$ cat config.mk
export PLATFORM = asap7
export DESIGN_NAME = alu_op_sequencer_flat
export DESIGN_NICKNAME = d
export VERILOG_FILES = /design/src/rtl/alu_op_sequencer_if.sv /design/src/rtl/alu_op_sequencer.sv /design/src/flat_wrapper.sv
export SDC_FILE = /design/constraint.sdc
export NUM_CORES = 1
export LEC_CHECK = 0
export ABC_CLOCK_PERIOD_IN_PS = 370
export BUFFER_PORTS_ARGS = -buffer_cell BUFx2_ASAP7_75t_R
export CAP_MARGIN = 20
export CORE_MARGIN = 1
export CORE_UTILIZATION = 50
export CORNER = TC
export DETAILED_ROUTE_END_ITERATION = 16
export PLACE_DENSITY = 0.78
export SLEW_MARGIN = 20
export SYNTH_ARGS = -nofsm -noshare
export SYNTH_HDL_FRONTEND = slang
export SYNTH_SLANG_ARGS = --single-unit
$ cat constraint.sdc
# times in ps, capacitances in fF
create_clock -name clk -period 370 [get_ports clk]
set_input_delay 37 -clock clk [delete_from_list [all_inputs] [get_ports clk]]
set_output_delay 37 -clock clk [all_outputs]
set_load 1 [all_outputs]
$ cat src/rtl/alu_op_sequencer_if.sv
// alu_op_sequencer_if: command, operand, ALU and result signals of the ALU op sequencer.
//   cmd_*      : opcode command handshake (cmd_valid/cmd_ready, cmd_op, cmd_use_carry), clr_carry
//   data_*     : operand byte stream handshake (data_valid/data_ready, data_in)
//   alu_*      : ALU drive (alu_a, alu_b, alu_op, alu_cin, alu_start) and return (alu_result, alu_cout)
//   res_*      : result handshake (res_valid/res_ready) with data_out, carry_out; busy status
interface alu_op_sequencer_if #(
    parameter int DATA_W = 8,
    parameter int OP_W   = 8
);
    logic              cmd_valid, cmd_ready, cmd_use_carry, clr_carry;
    logic [OP_W-1:0]   cmd_op, alu_op;
    logic              data_valid, data_ready;
    logic [DATA_W-1:0] data_in, alu_a, alu_b, alu_result, data_out;
    logic              alu_cin, alu_start, alu_cout;
    logic              res_valid, res_ready, carry_out, busy;

    modport master (
        output cmd_valid, cmd_op, cmd_use_carry, clr_carry, data_valid, data_in,
               alu_result, alu_cout, res_ready,
        input  cmd_ready, data_ready, alu_a, alu_b, alu_op, alu_cin, alu_start,
               res_valid, data_out, carry_out, busy
    );

    modport slave (
        input  cmd_valid, cmd_op, cmd_use_carry, clr_carry, data_valid, data_in,
               alu_result, alu_cout, res_ready,
        output cmd_ready, data_ready, alu_a, alu_b, alu_op, alu_cin, alu_start,
               res_valid, data_out, carry_out, busy
    );
endinterface

$ cat src/rtl/alu_op_sequencer.sv
// alu_op_sequencer: sequences one ALU operation (command, operand A, operand B, issue, wait, result).
//   clk   : rising-edge clock
//   rst_n : asynchronous active-low reset, aborts any operation in flight
//   bus   : slave side of alu_op_sequencer_if (command, operand, ALU and result ports)
module alu_op_sequencer #(
    parameter int DATA_W  = 8,
    parameter int OP_W    = 8,
    parameter int ALU_LAT = 1
) (
    input logic               clk,
    input logic               rst_n,
    alu_op_sequencer_if.slave bus
);
    localparam logic [2:0] IDLE  = 3'd0;
    localparam logic [2:0] GET_A = 3'd1;
    localparam logic [2:0] GET_B = 3'd2;
    localparam logic [2:0] EXEC  = 3'd3;
    localparam logic [2:0] WAIT  = 3'd4;
    localparam logic [2:0] OUT   = 3'd5;

    logic [2:0]        state;
    logic [3:0]        cnt;
    logic [DATA_W-1:0] a_q, b_q, res_q;
    logic [OP_W-1:0]   op_q;
    logic              uc_q, carry_q, capture;

    // ALU result is sampled at the end of EXEC for a single-cycle ALU, else at the last WAIT cycle
    assign capture = (state == EXEC && ALU_LAT == 1) || (state == WAIT && cnt == 4'd0);

    // handshake strobes are gated by rst_n so they drop the moment reset asserts
    always_comb begin
        bus.cmd_ready  = rst_n && state == IDLE;
        bus.data_ready = rst_n && (state == GET_A || state == GET_B);
        bus.alu_start  = rst_n && state == EXEC;
        bus.res_valid  = rst_n && state == OUT;
        bus.busy       = rst_n && state != IDLE;
        bus.alu_a      = a_q;
        bus.alu_b      = b_q;
        bus.alu_op     = op_q;
        bus.alu_cin    = uc_q && carry_q;
        bus.data_out   = res_q;
        bus.carry_out  = carry_q;
    end

    always_ff @(posedge clk or negedge rst_n) begin
        if (!rst_n) begin
            state   <= IDLE;
            cnt     <= '0;
            a_q     <= '0;
            b_q     <= '0;
            res_q   <= '0;
            op_q    <= '0;
            uc_q    <= 1'b0;
            carry_q <= 1'b0;
        end else begin
            case (state)
                IDLE:  if (bus.cmd_valid) begin
                           op_q  <= bus.cmd_op;
                           uc_q  <= bus.cmd_use_carry;
                           state <= GET_A;
                       end
                GET_A: if (bus.data_valid) begin
                           a_q   <= bus.data_in;
                           state <= GET_B;
                       end
                GET_B: if (bus.data_valid) begin
                           b_q   <= bus.data_in;
                           state <= EXEC;
                       end
                EXEC:  begin
                           cnt   <= 4'(ALU_LAT - 2);
                           state <= ALU_LAT == 1 ? OUT : WAIT;
                       end
                WAIT:  begin
                           cnt <= cnt - 4'd1;
                           if (cnt == 4'd0) state <= OUT;
                       end
                OUT:   if (bus.res_ready) state <= IDLE;
                default: state <= IDLE;
            endcase
            // a capture in the same cycle as clr_carry takes priority
            if (capture) begin
                res_q   <= bus.alu_result;
                carry_q <= bus.alu_cout;
            end else if (bus.clr_carry) begin
                carry_q <= 1'b0;
            end
        end
    end
endmodule

$ cat src/flat_wrapper.sv
// flat-port wrapper written by rule: the top's interface ports become plain ports
module alu_op_sequencer_flat 
#(
    parameter int DATA_W  = 8,
    parameter int OP_W    = 8,
    parameter int ALU_LAT = 1
)
  (clk, rst_n, bus_cmd_valid, bus_cmd_op, bus_cmd_use_carry, bus_clr_carry, bus_data_valid, bus_data_in, bus_alu_result, bus_alu_cout, bus_res_ready, bus_cmd_ready, bus_data_ready, bus_alu_a, bus_alu_b, bus_alu_op, bus_alu_cin, bus_alu_start, bus_res_valid, bus_data_out, bus_carry_out, bus_busy);
  alu_op_sequencer_if #(.DATA_W(DATA_W), .OP_W(OP_W)) bus_i ();
  input logic clk;
  input logic rst_n;
  input wire logic [$bits(bus_i.cmd_valid)-1:0] bus_cmd_valid;
  input wire logic [$bits(bus_i.cmd_op)-1:0] bus_cmd_op;
  input wire logic [$bits(bus_i.cmd_use_carry)-1:0] bus_cmd_use_carry;
  input wire logic [$bits(bus_i.clr_carry)-1:0] bus_clr_carry;
  input wire logic [$bits(bus_i.data_valid)-1:0] bus_data_valid;
  input wire logic [$bits(bus_i.data_in)-1:0] bus_data_in;
  input wire logic [$bits(bus_i.alu_result)-1:0] bus_alu_result;
  input wire logic [$bits(bus_i.alu_cout)-1:0] bus_alu_cout;
  input wire logic [$bits(bus_i.res_ready)-1:0] bus_res_ready;
  output wire logic [$bits(bus_i.cmd_ready)-1:0] bus_cmd_ready;
  output wire logic [$bits(bus_i.data_ready)-1:0] bus_data_ready;
  output wire logic [$bits(bus_i.alu_a)-1:0] bus_alu_a;
  output wire logic [$bits(bus_i.alu_b)-1:0] bus_alu_b;
  output wire logic [$bits(bus_i.alu_op)-1:0] bus_alu_op;
  output wire logic [$bits(bus_i.alu_cin)-1:0] bus_alu_cin;
  output wire logic [$bits(bus_i.alu_start)-1:0] bus_alu_start;
  output wire logic [$bits(bus_i.res_valid)-1:0] bus_res_valid;
  output wire logic [$bits(bus_i.data_out)-1:0] bus_data_out;
  output wire logic [$bits(bus_i.carry_out)-1:0] bus_carry_out;
  output wire logic [$bits(bus_i.busy)-1:0] bus_busy;
  assign bus_i.cmd_valid = bus_cmd_valid;
  assign bus_i.cmd_op = bus_cmd_op;
  assign bus_i.cmd_use_carry = bus_cmd_use_carry;
  assign bus_i.clr_carry = bus_clr_carry;
  assign bus_i.data_valid = bus_data_valid;
  assign bus_i.data_in = bus_data_in;
  assign bus_i.alu_result = bus_alu_result;
  assign bus_i.alu_cout = bus_alu_cout;
  assign bus_i.res_ready = bus_res_ready;
  assign bus_cmd_ready = bus_i.cmd_ready;
  assign bus_data_ready = bus_i.data_ready;
  assign bus_alu_a = bus_i.alu_a;
  assign bus_alu_b = bus_i.alu_b;
  assign bus_alu_op = bus_i.alu_op;
  assign bus_alu_cin = bus_i.alu_cin;
  assign bus_alu_start = bus_i.alu_start;
  assign bus_res_valid = bus_i.res_valid;
  assign bus_data_out = bus_i.data_out;
  assign bus_carry_out = bus_i.carry_out;
  assign bus_busy = bus_i.busy;
  alu_op_sequencer #(.DATA_W(DATA_W), .OP_W(OP_W), .ALU_LAT(ALU_LAT)) u_core (.clk(clk), .rst_n(rst_n), .bus(bus_i));
endmodule
After elaboration in Yosys (flattened, before gate mapping)
Cells that the tools add are included.
{ "op_classes": {"addsub": 1, "n_eq_ne": 10, "mux": 9, "reduce_logical": 18} }
{ "op_table": {"columns": ["op", "n"], "rows": [
  ["$pmux 3 s6", 1],
  ["$mux 3", 5],
  ["$ne 2x2->1 const B", 5],
  ["$pmux 4 s2", 1],
  ["$logic_and 1x1->1", 7],
  ["$eq 3x2->1 const B", 2],
  ["$eq 3x3->1 const B", 2],
  ["$reduce_and 2->1", 3],
  ["$reduce_and 5->1", 1],
  ["$logic_not 4->1", 1],
  ["$reduce_bool 2->1", 2],
  ["$sub 4x1->4 const B", 1],
  ["$eq 3x1->1 const B", 1],
  ["$logic_not 3->1", 1],
  ["$reduce_bool 3->1", 1],
  ["$logic_or 1x1->1", 2],
  ["$mux 1", 2]
]} }
{ "word_totals": {"ff_bits": 41, "input_bits": 32, "out_inout_bits": 39} }

Depth between registers and ports, before layout
Gate-level depths: netlist (run 1).
{ "depth": {"depth_word": 4, "ltp_mapped": 7} }

Worst setup path before layout (run 1)
Ideal clock, no wire load.
{ "synth_path": {"path_kind": "reg-to-reg", "start": "register u_core.cnt[0]", "end": "register u_core.res_q[0] (netlist: u_core.bus.data_out[0])", "setup_ps": 19.0, "t_arrival_ps": 225.1, "required_time_ps": 351.0, "slack_ps": 125.9, "stages_incl_launch_ff": 5, "cell_sequence": "DFFASRHQNx1 > AND4x2 > NOR3x2 > AOI21x1 > OA21x2"} }
{ "synth_between": {"elab_chain_len": 3} }
{ "synth_lines": {"columns": ["element", "line_no", "source"], "rows": [
  ["start: declaration", "alu_op_sequencer.sv:22", "logic [3:0] cnt;"],
  ["start signal: assignment", "alu_op_sequencer.sv:71", "cnt <= 4'(ALU_LAT - 2);"],
  ["start signal: assignment", "alu_op_sequencer.sv:75", "cnt <= cnt - 4'd1;"],
  ["$logic_not 4->1", "alu_op_sequencer.sv:28", "assign capture = (state == EXEC && ALU_LAT == 1) || (state == WAIT && cnt == 4'd0);"],
  ["$logic_and 1x1->1", "alu_op_sequencer.sv:28", null],
  ["$logic_or 1x1->1", "alu_op_sequencer.sv:28", null],
  ["end signal: assignment", "alu_op_sequencer.sv:83", "res_q <= bus.alu_result;"],
  ["end: declaration", "alu_op_sequencer.sv:23", "logic [DATA_W-1:0] a_q, b_q, res_q;"]
]} }
No other way between the ends.
A chain may end at the register's enable or synchronous reset.

Final worst setup path (run 1)
{ "layout_path": {"start": "register u_core.state[2]", "end": "output port bus_res_valid"} }
{ "layout_between": {"elab_chain_len": 2} }
{ "layout_lines": {"columns": ["element", "line_no", "source"], "rows": [
  ["start: declaration", "alu_op_sequencer.sv:21", "logic [2:0] state;"],
  ["start signal: assignment", "alu_op_sequencer.sv:72", "state <= ALU_LAT == 1 ? OUT : WAIT;"],
  ["$eq 3x3->1", "alu_op_sequencer.sv:35", "bus.res_valid = rst_n && state == OUT;"],
  ["$logic_and 1x1->1", "alu_op_sequencer.sv:35", null],
  ["end: declaration", "flat_wrapper.sv:28", "output wire logic [$bits(bus_i.res_valid)-1:0] bus_res_valid;"]
]} }
No other way between the ends.

==> results.json, run 1 <==
{
  "timing.slew.headroom": 0.564,
  "timing.setup.critical_path_class": "reg2out",
  "crit_slowest_cell": "DFFASRHQNx1",
  "synth_async_sr_flop_share": 1.00,
  "vdd.ir_drop.worst_uv": 3070,
  "cts.repair_timing.setup_buffer_count": 0,
  "cts_inserted_buffers": 5,
  "setup_viol": 0,
  "finalHoldViolations": 0,
  "achievable-frequency_ghz": 3.19,
  "grt_util_m2": 0.155,
  "drive_above_1_share": 0.406,
  "cts_tree": "built",
  "floorplan.die_area_um2": 97.6,
  "m4_demand_to_capacity_share_in_global_routing": 0.0298,
  "clock_sink_count": 41,
  "yosys_warnings": 1,
  "std_cell_rows": 28,
  "crit_path_cell_trace": "INVx1, AND2x2, AND3x1, BUFx2",
  "timing.setup.tns_ps": 0,
  "grt_max_degree": 28,
  "place.detailed.hpwl_um": 429,
  "detail_route.first_pass.iterations": 3,
  "synth.top_cell.area_share": 0.501,
  "grt.overflow.total": 0,
  "globalRoute.busiestLayer": "M2",
  "netlist_area_um2": 31.0,
  "preCtsSetupSlack_ps": 85.0,
  "finClkSkew_ps": 5.95,
  "required_ps": 333,
  "p_leak_nw": 26.7,
  "post_synth.cell_area_avg_um2": 0.150,
  "fillCellCount": 339,
  "clock_path_buffers": 2,
  "synth-main-ff-cell": "DFFASRHQNx1",
  "die_height_um": 9.88,
  "start_util": 0.524,
  "synth.top_cells.by_count": "DFFASRHQNx1 (41), INVx1 (38), AO21x1 (28)",
  "outcome": "completed",
  "post-route-drc-count": 0,
  "grt_pass1_vias": 2147,
  "clk_transition_reported_paths_ps": 40,
  "layout_worst_path_cycle_share": 0.846,
  "critical_path_peak_fanout": 5,
  "setup.worst_path.end_class": "primary output",
  "groute.layer.m3.usage": 0.152,
  "post-synth-top-count-cell": "DFFASRHQNx1",
  "htree_num_levels": 2,
  "synth_cell_type_count": 29,
  "postLayoutSetupSlackWorst_ps": 57.0,
  "max_stage_delay_ps": 91,
  "timing_max_transition_violations_final": 0,
  "num-nets-final": 371,
  "tightestPinTransition_ps": 140,
  "fp.dieW_um": 9.88,
  "synth.largest_area_cell": "DFFASRHQNx1",
  "antenna_left": 0,
  "final_period_minus_worst_setup_slack_ps": 313,
  "core_area_um2": 59.2,
  "cts_root_buf": "BUFx2",
  "num_io_pins": 71,
  "routed-via-count": 2243,
  "synth-seq-cells": 41,
  "max_cap_violations": 0,
  "arrival_ps": 276,
  "worst_path_dominant_cell_family": "flip-flops",
  "hold_path.class": "in2reg",
  "grt_setup_unrepaired": "no",
  "netlist_instances": 207,
  "power.density_nw_per_um2": 16300,
  "layout-area-overhead-vs-synth_pct": 32.6,
  "antennaDiodeCount": 0,
  "drt_iter0_markers": 48,
  "vias_per_cell": 5.66,
  "wl_per_cell_um": 1.46,
  "port_buffers": 70,
  "grt_first_pass_wirelength_um": 959,
  "synth.top_cells.by_area": "DFFASRHQNx1 (50%), AO21x1 (7.9%), NOR2x1 (7.6%)",
  "critical_path.n_buffers_inverters": 2,
  "clock_latency_ps": 55,
  "grtUsageTotal": 0.0757,
  "routed_wl_um": 580,
  "synth.yosys.seq_area_share": 0.501,
  "setup.worst_path.start_class": "flip-flop",
  "final_estimated_routing_congestion_in_global_placement": 0.547
}
## stage by stage
stage | instance area, um2 | instances | total power (W) | hold slack, ps | util
CTS | 41.1 | 395 | 0.000675 | 0.921 | 0.694
global route | 41.1 | 396 | 0.000699 | 3.68 | 0.695
global placement | 38.7 | 367 | 0.000588 | 49.7 | 0.654
finish | 41.1 | 396 | 0.000672 | 7.23 | 0.695
detailed placement | 38.7 | 367 | 0.000592 | 50.2 | 0.654
floorplan | 32.8 | 247 | 0.000510 | 15.8 | -
## per-layer routing
metal  vias up  wire (um)
M7           -          0
M6           0          0
M5           0         33
M4          44         52
M3         126        286
M2        1190        208
M1         883          -
## where the power goes
part | total, W | internal (W) | switching [W]
Sequential | 0.000271 | 0.000217 | 0.0000539
Clock | 0.0000818 | 0.0000377 | 0.0000441
Combinational | 0.000319 | 0.000174 | 0.000146
## path summary, 6_finish.rpt
path / from / end / slack, ps / depth (start not counted)
worst max-delay path: u_core.state[2] / bus_res_valid / 57 / 4
worst min-delay path: bus_alu_result[2] / u_core.bus.data_out[2] / 7 / 3
worst max register to register: u_core.state[0] / u_core.bus.data_out[7] / 73 / 4
worst min register to register: u_core.bus.data_out[0] / u_core.bus.data_out[0] / 69 / 2
max in group asynchronous: rst_n / u_core.bus.alu_op[0] / 312 / 3
min in group asynchronous: rst_n / u_core.state[2] / 22 / 3
## worst min-delay path: stages
cell	delay (ps)
BUFx2	15
AO211x2	18
OA21x2	15
## state kept, by name, summed over array words and instances (netlist names)
signal	count
u_core.bus.alu_a	8
u_core.bus.alu_b	8
u_core.bus.alu_op	8
u_core.bus.carry_out	1
u_core.bus.data_out	8
u_core.cnt	4
u_core.state	3
u_core.uc_q	1
## area by class of cell
class,count,area [um2],area share
Sequential cell,41,15.5,0.378
Tie cell,41,1.79,0.0436
Clock buffer,7,0.773,0.0188
Clock inverter,1,0.0875,0.00213
Timing Repair Buffer,96,7.07,0.172
Tap cell,56,1.63,0.0397
Multi-Input combinational cell,115,12.5,0.304
Inverter,39,1.74,0.0422
## logic make-up (layout without fill, tap and decap cells)
family	count (synthesis)	count (layout)	synth area share
AO/OA/AOI/OAI	59	59	0.224
XOR/XNOR	1	1	0.00517
buffers and inverters	50	143	0.0949
flip-flops	41	41	0.501
other	1	41	0.00141
AND/OR/NAND/NOR	55	55	0.173
## placed cells by master, fill, tap and decap left out, types with 2 or more instances in the layout
master	n
BUFx2	96
DFFASRHQNx1	41
TIEHIx1	41
INVx1	38
AO21x1	28
NOR2x1	27
OA21x2	11
AO211x2	9
AND3x1	6
AOI21x1	6
BUFx3	5
AND4x1	3
AND2x2	3
NAND2x1	3
OAI21x1	3
OR3x1	3
NAND2x2	2
AND4x2	2
OR2x2	2
BUFx10	2
## what timing repair did
action	CTS	global route
hold buffers	20	1
setup endpoints to repair	0	0
endpoints found under the hold margin	40	1
gates resized for setup	0	0
Power figures use the tool's default switching activity.
==> run 2: changes to the inputs <==
ABC_CLOCK_PERIOD_IN_PS = 253   (was 370)
CORE_UTILIZATION = 48   (was 50)
clock period = 253 ps   (was 370 ps; I/O delays follow)
==> results.json, run 2 (synthesis gave the netlist of run 1 again) <==
{
  "place.detailed.hpwl_um": 455,
  "power.density_nw_per_um2": 23300,
  "arrival_ps": 240,
  "vias_per_cell": 5.46,
  "detailed_place.area_um2": 39.9,
  "critical_path_peak_fanout": 4,
  "timing.slew.headroom": 0.790,
  "fp.dieW_um": 10.0,
  "cts_root_buf": "BUFx2",
  "min-delay-start": "bus_cmd_op[7]",
  "htree_num_levels": 2,
  "wl_per_cell_um": 1.44,
  "cp_common_cell": "BUFx3",
  "antenna_left": 0,
  "m3RoutedLength_um": 317,
  "drive_above_1_share": 0.474,
  "p_leak_nw": 31.8,
  "setup_viol": 1,
  "routed_wl_um": 633,
  "grt_pass1_vias": 2297,
  "worst_path_dominant_cell_family": "flip-flops",
  "preCtsSetupSlack_ps": -11.3,
  "grt.overflow.total": 0,
  "required_ps": 228,
  "worst_reg2reg_path_startpoint": "u_core.state[2]",
  "drt_iter0_markers": 28,
  "clock_latency_ps": 55,
  "achievable-frequency_ghz": 3.77,
  "crit_path_cell_trace": "BUFx3, XOR2x2, AND3x1, BUFx3",
  "vdd.ir_drop.worst_uv": 5310,
  "detail_route.first_pass.iterations": 2,
  "cts_inserted_buffers": 5,
  "grtUsageTotal": 0.0781,
  "final_common_cell": "BUFx2",
  "crit-reg2reg-capture": "u_core.cnt[0]",
  "layout_worst_path_cycle_share": 1.05,
  "post-place-cells": 380,
  "min_delay_path_depth": 3,
  "tightestPinTransition_ps": 67.1,
  "max_cap_violations": 0,
  "final_estimated_routing_congestion_in_global_placement": 0.548,
  "max_stage_delay_ps": 80,
  "port_buffers": 70,
  "stdcell_area_um2": 44.9,
  "whs_ps": 2.90,
  "failed_checks": "setup timing",
  "start_util": 0.496,
  "crit_slowest_cell": "DFFASRHQNx1",
  "setup.worst_path.start_class": "flip-flop",
  "grt_max_degree": 22,
  "timing.setup.critical_path_class": "reg2out",
  "worst-r2r-setup-slack_ps": 8,
  "hold_path_end": "u_core.bus.alu_op[7]",
  "final_core_utilization": 0.718,
  "antennaDiodeCount": 0,
  "floorplan.die_area_um2": 101,
  "grt_first_pass_wirelength_mm": 1.01,
  "final_period_minus_worst_setup_slack_ps": 265,
  "wl_m2_um": 215,
  "commonest_cells_after_routing_fill_and_taps_aside": "BUFx2 (114), DFFASRHQNx1 (41), TIEHIx1 (41)",
  "postLayoutSetupSlackWorst_ps": -12.3,
  "clock_sink_count": 41,
  "hold_path.class": "in2reg",
  "timing_max_transition_violations_final": 0,
  "outcome": "complete, but fails checks",
  "clock_path_buffers": 2,
  "post-route-drc-count": 0,
  "core_area_um2": 62.6,
  "critical_path.n_buffers_inverters": 2,
  "finClkSkew_ps": 6.15,
  "wl_m4_um": 62,
  "num-nets-final": 413,
  "die_height_um": 10.0,
  "clk_transition_reported_paths_ps": 41,
  "setup.worst_path.end_class": "primary output",
  "routed-via-count": 2403,
  "reg2reg_depth": 6,
  "num_io_pins": 71,
  "fin_cells": 440,
  "cts_tree": "built",
  "layout-area-overhead-vs-synth_pct": 44.7,
  "finalHoldViolations": 0,
  "std_cell_rows": 29,
  "grt_setup_unrepaired": "yes"
}
[run 2: metrics by stage]
step                TNS, ps  total power [W]
finish                -12.3          0.00105
global route          -34.2          0.00109
CTS                   -12.1          0.00104
detailed placement    -90.3         0.000890
global placement      -19.8         0.000882
floorplan                 0         0.000746
[run 2: timing repair]
action	CTS	global route
gates cloned	1	0
hold buffers	32	11
pin swaps	0	3
endpoints found under the setup margin	22	14
gates resized for setup	4	4
hold endpoints to repair	39	15
setup buffers	6	3
[run 2: where the power goes]
| group | switching (W) | internal, W | total (W) |
|---|---|---|---|
| sequential | 0.0000581 | 0.000317 | 0.000375 |
| clock | 0.0000655 | 0.0000552 | 0.000121 |
| combinational | 0.000251 | 0.000301 | 0.000552 |
[run 2: metal layers]
layer | vias to the layer above | share of wire | global-route usage
M3 | 131 | 0.50 | 0.160
M4 | 47 | 0.098 | 0.0298
M7 | - | 0 | 0
M2 | 1256 | 0.34 | 0.159
M6 | 0 | 0 | 0
M1 | 969 | - | -
M5 | 0 | 0.058 | 0.0328
[run 2: layout make-up]
cell class	instances	area, um2
fillers	347	17.7
flip-flops and latches	41	15.5
multi-input cells	116	12.7
repair buffers	137	10.6
tie cells	41	1.79
inverters	39	1.76
well taps	58	1.69
clock buffers	7	0.773
clock inverters	1	0.0875
[run 2: worst reg2reg max path, stage by stage (launching register included)]
cell         delay, ps
DFFASRHQNx1         68
INVx1               19
BUFx3               22
OR3x2               48
BUFx6f              31
NAND3x1             16
OA21x2              23
[run 2: worst max-delay path by stage]
stage,start,to,cells after the start
after global routing,u_core.state[0],bus_data_ready,4
after floorplan,u_core.cnt[0],u_core.bus.data_out[0],4
after CTS,u_core.state[0],bus_data_ready,4
after global placement,u_core.state[0],u_core.bus.data_out[7],4
final,u_core.state[0],bus_data_ready,4
after detailed placement,u_core.state[0],u_core.bus.data_out[4],4
